### src/rtl/control_sequencer.sv
// Multi-cycle control sequencer for the LITE-16 core: fetch/decode/execute FSM
// with registered control strobes, a memory-wait timeout fault and a retire counter.
module control_sequencer #(
  parameter int TIMEOUT = 15,
  parameter int CNT_W   = 16
) (
  input  logic             clk,
  input  logic             rst,
  input  logic             start,
  input  logic [3:0]       i0_3,
  input  logic             mem_ready,
  output logic             mem_req,
  output logic             mem_we,
  output logic             ir_we,
  output logic             pc_inc,
  output logic             pc_load,
  output logic             ri,
  output logic             st,
  output logic             jmp,
  output logic             fn,
  output logic             reg_we,
  output logic             busy,
  output logic             fault,
  output logic [CNT_W-1:0] instr_count
);

  typedef enum logic [2:0] {
    S_IDLE, S_FETCH, S_DECODE, S_EXEC, S_MEM, S_WB, S_HALT, S_FAULT
  } state_t;

  typedef struct packed {
    logic mem_req;
    logic mem_we;
    logic ir_we;
    logic pc_inc;
    logic pc_load;
    logic ri;
    logic st;
    logic jmp;
    logic fn;
    logic reg_we;
    logic busy;
    logic fault;
  } ctl_t;

  localparam logic [3:0] OP_LDI  = 4'h8;
  localparam logic [3:0] OP_LD   = 4'h9;
  localparam logic [3:0] OP_ST   = 4'hA;
  localparam logic [3:0] OP_JMP  = 4'hB;
  localparam logic [3:0] OP_HALT = 4'hF;
  // Last wait count that may still be followed by another unanswered cycle.
  localparam logic [7:0] WAIT_LAST = 8'(TIMEOUT - 1);

  state_t           state_q, state_d;
  logic [3:0]       op_q, op_d;
  logic [7:0]       wait_q, wait_d;
  logic [CNT_W-1:0] count_q, count_d;
  ctl_t             ctl_q, ctl_d;
  logic             retire;

  always_comb begin
    state_d = state_q;
    op_d    = op_q;
    wait_d  = '0;
    case (state_q)
      S_IDLE, S_HALT, S_FAULT: begin
        if (start) state_d = S_FETCH;
      end
      S_FETCH, S_MEM: begin
        if (mem_ready) begin
          if (state_q == S_FETCH)   state_d = S_DECODE;
          else if (op_q == OP_ST)   state_d = S_FETCH;
          else                      state_d = S_WB;
        end else if (wait_q == WAIT_LAST) begin
          state_d = S_FAULT;
        end else begin
          wait_d = wait_q + 8'd1;
        end
      end
      S_DECODE: begin
        op_d = i0_3;
        case (i0_3)
          4'h0, 4'hC, 4'hD, 4'hE: state_d = S_FETCH;
          OP_HALT:                state_d = S_HALT;
          default:                state_d = S_EXEC;
        endcase
      end
      S_EXEC: begin
        if (op_q == OP_LD || op_q == OP_ST) state_d = S_MEM;
        else if (op_q == OP_JMP)            state_d = S_FETCH;
        else                                state_d = S_WB;
      end
      S_WB:    state_d = S_FETCH;
      default: state_d = S_IDLE;
    endcase
  end

  // An instruction retires when it leaves its final state back to FETCH or into HALT.
  assign retire  = (state_q inside {S_DECODE, S_EXEC, S_MEM, S_WB}) &&
                   (state_d inside {S_FETCH, S_HALT});
  assign count_d = retire ? count_q + CNT_W'(1) : count_q;

  always_comb begin
    ctl_d = '0;
    case (state_d)
      S_FETCH:  begin ctl_d.mem_req = 1'b1; ctl_d.busy = 1'b1; end
      S_DECODE: begin ctl_d.ir_we = 1'b1; ctl_d.pc_inc = 1'b1; ctl_d.busy = 1'b1; end
      S_EXEC:   begin ctl_d.busy = 1'b1; ctl_d.pc_load = (op_d == OP_JMP); end
      S_MEM:    begin ctl_d.mem_req = 1'b1; ctl_d.busy = 1'b1; ctl_d.mem_we = (op_d == OP_ST); end
      S_WB:     begin ctl_d.reg_we = 1'b1; ctl_d.busy = 1'b1; end
      S_FAULT:  ctl_d.fault = 1'b1;
      default:  ctl_d = '0;
    endcase
    if (state_d inside {S_EXEC, S_MEM, S_WB}) begin
      ctl_d.fn  = (op_d >= 4'h1) && (op_d <= 4'h7);
      ctl_d.ri  = (op_d == OP_LDI);
      ctl_d.st  = (op_d == OP_ST);
      ctl_d.jmp = (op_d == OP_JMP);
    end
  end

  always_ff @(posedge clk or negedge rst) begin
    if (!rst) begin
      state_q <= S_IDLE;
      op_q    <= '0;
      wait_q  <= '0;
      count_q <= '0;
      ctl_q   <= '0;
    end else begin
      state_q <= state_d;
      op_q    <= op_d;
      wait_q  <= wait_d;
      count_q <= count_d;
      ctl_q   <= ctl_d;
    end
  end

  assign mem_req     = ctl_q.mem_req;
  assign mem_we      = ctl_q.mem_we;
  assign ir_we       = ctl_q.ir_we;
  assign pc_inc      = ctl_q.pc_inc;
  assign pc_load     = ctl_q.pc_load;
  assign ri          = ctl_q.ri;
  assign st          = ctl_q.st;
  assign jmp         = ctl_q.jmp;
  assign fn          = ctl_q.fn;
  assign reg_we      = ctl_q.reg_we;
  assign busy        = ctl_q.busy;
  assign fault       = ctl_q.fault;
  assign instr_count = count_q;

endmodule

### config.mk
export PLATFORM = ihp-sg13g2
export DESIGN_NAME = control_sequencer
export DESIGN_NICKNAME = d
export VERILOG_FILES = /design/src/rtl/control_sequencer.sv
export SDC_FILE = /design/constraint.sdc
export NUM_CORES = 1
export LEC_CHECK = 0
export BUFFER_PORTS_ARGS = -buffer_cell sg13g2_buf_4
export CELL_PAD_IN_SITES_DETAIL_PLACEMENT = 2
export CELL_PAD_IN_SITES_GLOBAL_PLACEMENT = 2
export CORE_MARGIN = 24
export CORE_UTILIZATION = 41
export DETAILED_ROUTE_END_ITERATION = 16
export PLACE_DENSITY_LB_ADDON = 0.1
export SLEW_MARGIN = 20
export SYNTH_ARGS = -nofsm -noshare
export SYNTH_HDL_FRONTEND = slang
export SYNTH_SLANG_ARGS = --single-unit
### constraint.sdc
create_clock -name clk -period 2.2 [get_ports clk]
set_input_delay 0.44 -clock clk [delete_from_list [all_inputs] [get_ports clk]]
set_output_delay 0.44 -clock clk [all_outputs]
set_load 0.01 [all_outputs]
==> results of run 1 <==
## layer usage
layer | GRT usage | wire [um]
Metal2 | 0.144 | 4290
Metal3 | 0.0778 | 3050
Metal4 | 0.00160 | 105
Metal5 | 0 | 0
## worst paths after layout
check	from	end	depth (start not counted)
max in group asynchronous	rst	instr_count[5]	3
setup / recovery	state_q[2]	instr_count[8]	8
hold / removal	instr_count[15]	instr_count[15]	1
hold reg to reg	instr_count[15]	instr_count[15]	1
setup reg to reg	state_q[2]	instr_count[8]	8
min in group asynchronous	rst	op_q[2]	1
## final cells by class
cell class                      instances  area [um^2]
Fill cell                             549         4240
Sequential cell                        42         2060
Multi-Input combinational cell        136         1480
Timing Repair Buffer                   50          619
Clock buffer                            9          131
Inverter                               12         65.3
Clock inverter                          6         32.7
## cells by family after synthesis
family | after synthesis | share of synthesized area
AOI/OAI and AO/OA | 20 | 0.0527
DFF | 42 | 0.554
muxes | 6 | 0.0298
and+or+nand+nor | 84 | 0.213
buffers and inverters | 19 | 0.0488
xor gates and xnor gates | 26 | 0.102
## flip-flops by register name, summed over array words and instances (netlist names)
register,count
busy,1
fault,1
fn,1
instr_count,16
ir_we,1
jmp,1
mem_req,1
mem_we,1
op_q,4
pc_load,1
reg_we,1
ri,1
st,1
state_q,3
wait_q,8
## stage by stage
| step | instance area (um^2) | setup WS [ns] | hold slack (ns) | utilization | total power, mW |
|---|---|---|---|---|---|
| final | 4380 | 0.411 | 0.289 | 0.508 | 2.46 |
| after global routing | 4380 | 0.253 | 0.314 | 0.508 | 2.60 |
| after CTS | 4380 | 0.406 | 0.295 | 0.508 | 2.49 |
| after detailed placement | 4220 | 0.351 | 0.282 | 0.489 | 2.14 |
| after global placement | 4220 | 0.433 | 0.272 | 0.489 | 2.10 |
| after floorplan | 3720 | 0.661 | 0.280 | - | 1.91 |
## Yosys cell counts, drive strengths merged, types with 6 or more instances
cell / instances
nand2: 10
nor3: 7
inv: 12
o21ai: 7
buf: 7
nor2: 20
xor2: 16
nor2b: 7
nor4: 9
mux2: 6
a21oi: 9
xnor2: 10
nand2b: 6
nand4: 10
dfrbpq: 42
## power groups by stage
stage	sequential, mW	combinational [mW]	clock, mW
5_1_grt	1.41	0.805	0.388
3_5_place_dp	1.40	0.735	0
2_1_floorplan	1.40	0.512	0
6_report	1.39	0.726	0.340
4_1_cts	1.39	0.741	0.357
3_3_place_gp	1.40	0.704	0
==> flow_metrics.tcl, run 1 <==
set metrics [dict create \
    clock_latency_ns 0.23 \
    relative_contribution_of_combinational_cells_to_total_power 0.296 \
    io-pin-count 36 \
    critPathBufInv 1 \
    clock_power_share 0.139 \
    start_kind "flip-flop" \
    hp-class "reg -> reg" \
    mean_instance_size_in_the_synthesized_netlist_um2 18.9 \
    synthesis.instances 197 \
    place.port_buffers 35 \
    cts.repair.resized 0 \
    postSynth.topFlopCell "dfrbpq_1" \
    via_count_of_the_first_global_routing_pass 1761 \
    grt_max_degree 9 \
    area_growth_pct 17.9 \
    cell_internal_pwr_mw 1.79 \
    final.setup.tns_ns 0 \
    routed-via-count 1550 \
    post-cts-setup-buffer-count 0 \
    detail_route.wl_per_cell_um 29.2 \
    setup.worst_path.class "reg -> reg" \
    crit_family "simple AND/OR/NAND/NOR gates" \
    post-route-drc-count 0 \
    worst_path_largest_cell_delay_ns 0.27 \
    antenna_found_initial 0 \
    status "finished clean" \
    numCtsBuffers 9 \
    post-place-cells 240 \
    global_route.overflow_total 0 \
    h-tree-depth 3 \
    period_needed_ns 1.79 \
    ant_nets 0 \
    sequentialPowerShare 0.566 \
    clock_path_buffers 2 \
    critical_path.cell_chain "nor2_1, and2_1, a21oi_1, o21ai_1, mux2_2, buf_1, nor4_1, xor2_1" \
    tightest_slew_ns 0.276 \
    num_antenna_cells 0 \
    gp_congestion 0.496 \
    cpMaxStageDelayCell "mux2_2" \
    drv_fanout 0 \
    design.die.area_um2 20500 \
    cts_sinks 42 \
    via_per_inst 6.08 \
    timing.final.hold_violations 0 \
    post_synth_main_area_contributors "dfrbpq_1 (55%), xor2_1 (6.3%), nor2_1 (3.9%), xnor2_1 (3.9%), nand4_1 (2.9%)" \
    power.share.switching 0.272 \
    cts.clk_slew.worst_paths_ns 0.05 \
    cts_root_buffer "buf_4" \
    cts.hold.buffers_added 0 \
    layout-drive-gt1-share 0.200 \
    synth_top_cell_by_area "dfrbpq_1" \
    design.final.nets 259 \
    static-leakage-power_nw 282 \
    vdd.ir_drop.worst_v 0.00380 \
    required_ns 2.30 \
    die_height_um 143 \
    setup_violations 0 \
    synth_warnings 1 \
    drt_wl_total_mm 7.45 \
    dr.pass1.iters 4 \
    yosys.cell_types.count 29 \
    max_fclk_mhz 559 \
    grt_setup_unrepaired "no" \
    clock_skew_ns 0.00870 \
    core_um2 8620 \
    drv_cap 0 \
    synth_top_area_share 0.554 \
    critical_path_peak_fanout 8 \
    clock_tree_from_tritoncts "built" \
    endpoint_class_of_the_critical_path "flip-flop" \
    grt.total_usage 0.0538 \
    yosys_register_bits 42 \
    stdcell_count 255 \
    synth-seq-area-share 0.554 \
    synth_nets 205 \
    drtIter0Drc 79 \
    final_common_cell "buf_4" \
    grt_first_pass_wirelength_mm 11.9 \
    power_switching_mw 0.668 \
    post_synth_instance_area_um2 3720 \
    fp-row-count 24 \
    period_share 0.813 \
    most_frequent_cells_in_the_layout "buf_4 (44), dfrbpq_1 (42), nor2_1 (20), inv_1 (18), xor2_1 (16)" \
    power.density_nw_per_um2 560 \
    maxSlewHeadroom 0.890 \
    timing.reg2reg.setup_slack_ns 0.41 \
    floorplan.initialDensity 0.431 \
    die-width_um 143 \
    arrival_ns 1.89 \
    floorplan.tapcells 0 \
    final_max_slew_viol_count 0 \
    hpwlAfterDp_mm 5.94 \
]
No activity file was read; power rests on OpenSTA's default activity.
==> run 2, diff against run 1 <==
--- a/config.mk
+++ b/config.mk
@@ -9,7 +9,7 @@
 export CELL_PAD_IN_SITES_DETAIL_PLACEMENT = 2
 export CELL_PAD_IN_SITES_GLOBAL_PLACEMENT = 2
 export CORE_MARGIN = 24
-export CORE_UTILIZATION = 41
+export CORE_UTILIZATION = 35
 export DETAILED_ROUTE_END_ITERATION = 16
 export PLACE_DENSITY_LB_ADDON = 0.1
 export SLEW_MARGIN = 20
==> constraint.sdc (replaced) <==
create_clock -name clk -period 1.4 [get_ports clk]
set_input_delay 0.28 -clock clk [delete_from_list [all_inputs] [get_ports clk]]
set_output_delay 0.28 -clock clk [all_outputs]
set_load 0.01 [all_outputs]
==> flow_metrics.tcl, run 2 (synthesis results as in run 1) <==
set metrics [dict create \
    status "complete, but fails checks" \
    failed_checks "negative setup slack" \
    arrival_ns 1.59 \
    clock_power_share 0.126 \
    drv_cap 0 \
    start_kind "flip-flop" \
    hpwlAfterDp_mm 6.66 \
    final_common_cell "buf_1" \
    power.share.switching 0.288 \
    multi_input_comb_area_um2 1630 \
    final_max_slew_viol_count 0 \
    most_frequent_cells_in_the_layout "buf_1 (47), buf_4 (46), dfrbpq_1 (36), inv_1 (18), xor2_1 (16)" \
    vdd.ir_drop.worst_v 0.00725 \
    power_switching_mw 1.23 \
    design.die.area_um2 22800 \
    routed-via-count 1751 \
    area_growth_pct 34.2 \
    cts_sinks 42 \
    critPathBufInv 1 \
    floorplan.initialDensity 0.368 \
    grt_first_pass_wirelength_mm 13.6 \
    grt_setup_unrepaired "yes" \
    r2r.worst_path.cells 8 \
    totalPowerFinal_mw 4.29 \
    dr.pass1.iters 4 \
    timing.final.hold_violations 0 \
    place.port_buffers 35 \
    endpoint_class_of_the_critical_path "flip-flop" \
    final.setup.tns_ns -0.833 \
    core_um2 10100 \
    worst_path_largest_cell_delay_ns 0.22 \
    antenna_found_initial 0 \
    die_height_um 151 \
    via_count_of_the_first_global_routing_pass 1937 \
    via_per_inst 5.82 \
    utilization 0.494 \
    design.final.nets 305 \
    ff_latch_area_um2 2070 \
    fillers 634 \
    drv_fanout 0 \
    drtIter0Drc 90 \
    cpMaxStageDelayCell "dfrbpq_2" \
    numCtsBuffers 9 \
    period_share 1.06 \
    required_ns 1.51 \
    global_route.overflow_total 0 \
    sequentialPowerShare 0.512 \
    drt_wl_total_mm 9.04 \
    power.density_nw_per_um2 860 \
    fp-row-count 26 \
    dp_worst_setup_slack_ns -0.220 \
    layout-drive-gt1-share 0.312 \
    floorplan.tapcells 0 \
    max_fclk_mhz 673 \
    post-route-drc-count 0 \
    gp_congestion 0.488 \
    timing.reg2reg.setup_slack_ns -0.08 \
    detail_route.wl_per_cell_um 30.0 \
    static-leakage-power_nw 345 \
    grt_max_degree 9 \
    crit_family "simple AND/OR/NAND/NOR gates" \
    h-tree-depth 3 \
    die-width_um 151 \
    period_needed_ns 1.48 \
    critical_path_peak_fanout 7 \
    cell_internal_pwr_mw 3.05 \
    ant_nets 0 \
    clock_path_buffers 2 \
    cts_root_buffer "buf_4" \
    grt.total_usage 0.0551 \
    clock_skew_ns 0.00678 \
    worst_hold_slack_ns 0.253 \
    num_antenna_cells 0 \
    largest_register_ffs 16 \
    cts.clk_slew.worst_paths_ns 0.05 \
    hp-class "in -> async" \
    timing.rr.start "state_q[0]" \
    clock_tree_from_tritoncts "built" \
    clock_latency_ns 0.23 \
    reg2reg_to "instr_count[11]" \
    tightest_slew_ns 0.309 \
    io-pin-count 36 \
    relative_contribution_of_combinational_cells_to_total_power 0.362 \
    maxSlewHeadroom 0.877 \
    setup.worst_path.class "reg -> reg" \
    critical_path.cell_chain "nor2b_1, a22oi_1, o21ai_1, or2_1, or2_2, buf_1, nor4_2, xor2_1" \
    timing.final.ws_setup_ns -0.0849 \
    setup_violations 20 \
]
## run 2: layer usage
layer   global-route usage  part of all wire  wire (um)  vias up
Metal1                   -                 -          -      903
Metal2               0.156              0.62       5590      842
Metal3              0.0741              0.38       3420        6
Metal4                   0            0.0030         27        0
Metal5                   0                 0          0        -
## run 2: timing repair
| action | in CTS | in global routing |
|---|---|---|
| hold buffers | 0 | 0 |
| pin swaps | 12 | 30 |
| setup buffers | 8 | 10 |
| hold endpoints to repair | 0 | 0 |
| endpoints found under the setup margin | 23 | 25 |
| gates resized for setup | 13 | 31 |
## run 2: worst register-to-register path: stages, from the launching register on
cell and delay (ns):
dfrbpq_2 0.22, nor2b_1 0.09, a22oi_1 0.13, o21ai_1 0.11, or2_1 0.13, or2_2 0.21
buf_1 0.12, nor4_2 0.20, xor2_1 0.15
## run 2: per-stage QoR
| stage | cell area (um^2) | std cells |
|---|---|---|
| finish | 4990 | 301 |
| global placement | 4480 | 269 |
| floorplan | 3740 | 197 |
| global route | 4990 | 301 |
| detailed placement | 4480 | 269 |
| CTS | 4780 | 292 |
## run 2: worst max-delay path by stage
| stage | slack [ns] | endpoint | depth (start not counted) | start |
|---|---|---|---|---|
| 6_report | -0.08 | instr_count[11] | 8 | state_q[0] |
| 5_1_grt | -0.19 | mem_req | 11 | wait_q[6] |
| 4_1_cts | -0.1 | instr_count[11] | 7 | wait_q[6] |
| 3_5_place_dp | -0.22 | instr_count[11] | 8 | i0_3[1] |
| 3_3_place_gp | -0.11 | instr_count[11] | 8 | i0_3[1] |
| 2_1_floorplan | -0.09 | instr_count[4] | 8 | wait_q[6] |
## run 2: final cells by class
class,count,share of cell area
clock inverter,6,0.00655
inverter,12,0.0131
clock buffer,9,0.0262
multi-input combinational,136,0.327
sequential,42,0.415
timing repair buffer,96,0.213
## run 2: power groups by stage
stage | registers (mW) | logic (mW) | clock network, mW
2_1_floorplan | 2.20 | 0.810 | 0
3_3_place_gp | 2.20 | 1.26 | 0
3_5_place_dp | 2.21 | 1.32 | 0
4_1_cts | 2.19 | 1.43 | 0.551
5_1_grt | 2.23 | 1.72 | 0.613
6_report | 2.19 | 1.55 | 0.540
==> run 3, diff against run 2 <==
--- a/config.mk
+++ b/config.mk
@@ -6,12 +6,12 @@
 export NUM_CORES = 1
 export LEC_CHECK = 0
 export BUFFER_PORTS_ARGS = -buffer_cell sg13g2_buf_4
-export CELL_PAD_IN_SITES_DETAIL_PLACEMENT = 2
-export CELL_PAD_IN_SITES_GLOBAL_PLACEMENT = 2
+export CELL_PAD_IN_SITES_DETAIL_PLACEMENT = 1
+export CELL_PAD_IN_SITES_GLOBAL_PLACEMENT = 1
 export CORE_MARGIN = 24
-export CORE_UTILIZATION = 35
+export CORE_UTILIZATION = 45
 export DETAILED_ROUTE_END_ITERATION = 16
-export PLACE_DENSITY_LB_ADDON = 0.1
+export PLACE_DENSITY_LB_ADDON = 0.08
 export SLEW_MARGIN = 20
 export SYNTH_ARGS = -nofsm -noshare
 export SYNTH_HDL_FRONTEND = slang
==> constraint.sdc (replaced) <==
create_clock -name clk -period 1.6 [get_ports clk]
set_input_delay 0.32 -clock clk [delete_from_list [all_inputs] [get_ports clk]]
set_output_delay 0.32 -clock clk [all_outputs]
set_load 0.01 [all_outputs]
==> flow_metrics.tcl, run 3 (synthesis results as in run 1) <==
set metrics [dict create \
    power.density_nw_per_um2 759 \
    critPathLaunch "state_q[2]" \
    final_design_area_no_fill_um2 4560 \
    ant_nets 0 \
    hp-start "instr_count[15]" \
    timing.final.ws_setup_ns 0.112 \
    design.final.nets 269 \
    dpl-instance-area_um2 4290 \
    grt_setup_unrepaired "no" \
    worst_hold_slack_ns 0.285 \
    numCtsBuffers 9 \
    grt_max_degree 9 \
    timing.reg2reg.setup_slack_ns 0.11 \
    crit_family "simple AND/OR/NAND/NOR gates" \
    start_kind "flip-flop" \
    clock_tree_from_tritoncts "built" \
    tightest_slew_ns 0.229 \
    timing.final.hold_violations 0 \
    maxSlewHeadroom 0.909 \
    global_route.overflow_total 0 \
    final_common_cell "buf_4" \
    die_height_um 139 \
    floorplan.tapcells 0 \
    worstSetupEndpoint "instr_count[11]" \
    post-place-cells 249 \
    status "finished clean" \
    place.port_buffers 35 \
    largest_register_ffs 16 \
    h-tree-depth 3 \
    arrival_ns 1.59 \
    r2r.worst_path.cells 7 \
    timing.critical_path.depth 7 \
    hp-class "reg -> reg" \
    grt.total_usage 0.0500 \
    setup.worst_path.class "reg -> reg" \
    vdd.ir_drop.worst_v 0.00433 \
    fillers 493 \
    hpwlAfterDp_mm 5.38 \
    cts_root_buffer "buf_4" \
    final.setup.tns_ns 0 \
    utilization 0.578 \
    most_frequent_cells_in_the_layout "buf_4 (45), dfrbpq_1 (39), buf_1 (20), nor2_1 (19), inv_1 (18)" \
    dp_worst_setup_slack_ns -0.0421 \
    design.die.area_um2 19300 \
    reg2reg_to "instr_count[11]" \
    layout-drive-gt1-share 0.253 \
    cts_sinks 42 \
    static-leakage-power_nw 212 \
    setup_violations 0 \
    detail_route.wl_per_cell_um 25.9 \
    num_antenna_cells 0 \
    via_per_inst 6.03 \
    die-width_um 139 \
    cpMaxStageDelayCell "dfrbpq_2" \
    fp-row-count 23 \
    antenna_found_initial 0 \
    drt_wl_total_mm 6.86 \
    core_um2 7890 \
    drv_cap 0 \
    max_fclk_mhz 672 \
    gp_congestion 0.509 \
    io-pin-count 36 \
    clock_skew_ns 0.00593 \
    via_count_of_the_first_global_routing_pass 1724 \
    clock_path_buffers 2 \
    required_ns 1.70 \
    post-route-drc-count 0 \
    area_growth_pct 22.6 \
    final_max_slew_viol_count 0 \
    critical_path.cell_chain "nor2b_1, a22oi_1, o21ai_1, mux2_2, buf_2, nor4_2, xor2_1" \
    routed-via-count 1598 \
    period_share 0.930 \
    stdcell_count 265 \
    clock_latency_ns 0.23 \
    cts.clk_slew.worst_paths_ns 0.05 \
    grt_first_pass_wirelength_mm 10.8 \
    period_needed_ns 1.49 \
    dr.pass1.iters 4 \
    worst_path_largest_cell_delay_ns 0.24 \
    floorplan.initialDensity 0.471 \
    endpoint_class_of_the_critical_path "flip-flop" \
    drtIter0Drc 79 \
    drv_fanout 0 \
    critPathBufInv 1 \
    timing.rr.start "state_q[2]" \
    critical_path_peak_fanout 8 \
    totalPowerFinal_mw 3.46 \
]
-- run 3: cell count changes in the layout (fill, tap and decap cells not counted), sizes merged --
cell  delta
buf     -36
-- run 3: power breakdown --
group	internal, mW	switching (mW)	total [mW]
Sequential	1.78	0.139	1.92
Combinational	0.529	0.551	1.08
Clock	0.218	0.243	0.461
-- run 3: how the worst min path moves through the flow --
stage	endpoint	slack [ns]	cells after the start
3_3_place_gp	instr_count[15]	0.27	1
4_1_cts	instr_count[12]	0.29	1
3_5_place_dp	instr_count[15]	0.27	1
5_1_grt	instr_count[12]	0.28	1
6_report	instr_count[15]	0.28	1
2_1_floorplan	wait_q[0]	0.28	1
-- run 3: cell type report --
class / count / area, um^2 / area share
sequential: 42 / 2060 / 0.453
multi-input combinational: 136 / 1560 / 0.342
timing repair buffer: 60 / 704 / 0.155
clock buffer: 9 / 131 / 0.0287
inverter: 12 / 65.3 / 0.0143
clock inverter: 6 / 32.7 / 0.00717
-- run 3: worst register-to-register path: stages (launching register included) --
cell      delay, ns
dfrbpq_2       0.24
nor2b_1        0.17
a22oi_1        0.12
o21ai_1        0.18
mux2_2         0.23
buf_2          0.13
nor4_2         0.16
xor2_1         0.14
-- run 3: repair_timing --
action | CTS | global route
pin swaps | 1 | 3
endpoints found under the setup margin | 5 | 13
setup buffers | 1 | 0
endpoints found under the hold margin | 0 | 0
hold buffers | 0 | 0
resized for setup | 1 | 13
-- run 3: routing by layer --
layer | vias up | routed length, um | global-route usage
Metal4 | 0 | 80 | 0
Metal5 | - | 0 | 0
Metal1 | 834 | - | -
Metal3 | 22 | 3000 | 0.0775
Metal2 | 742 | 3780 | 0.128
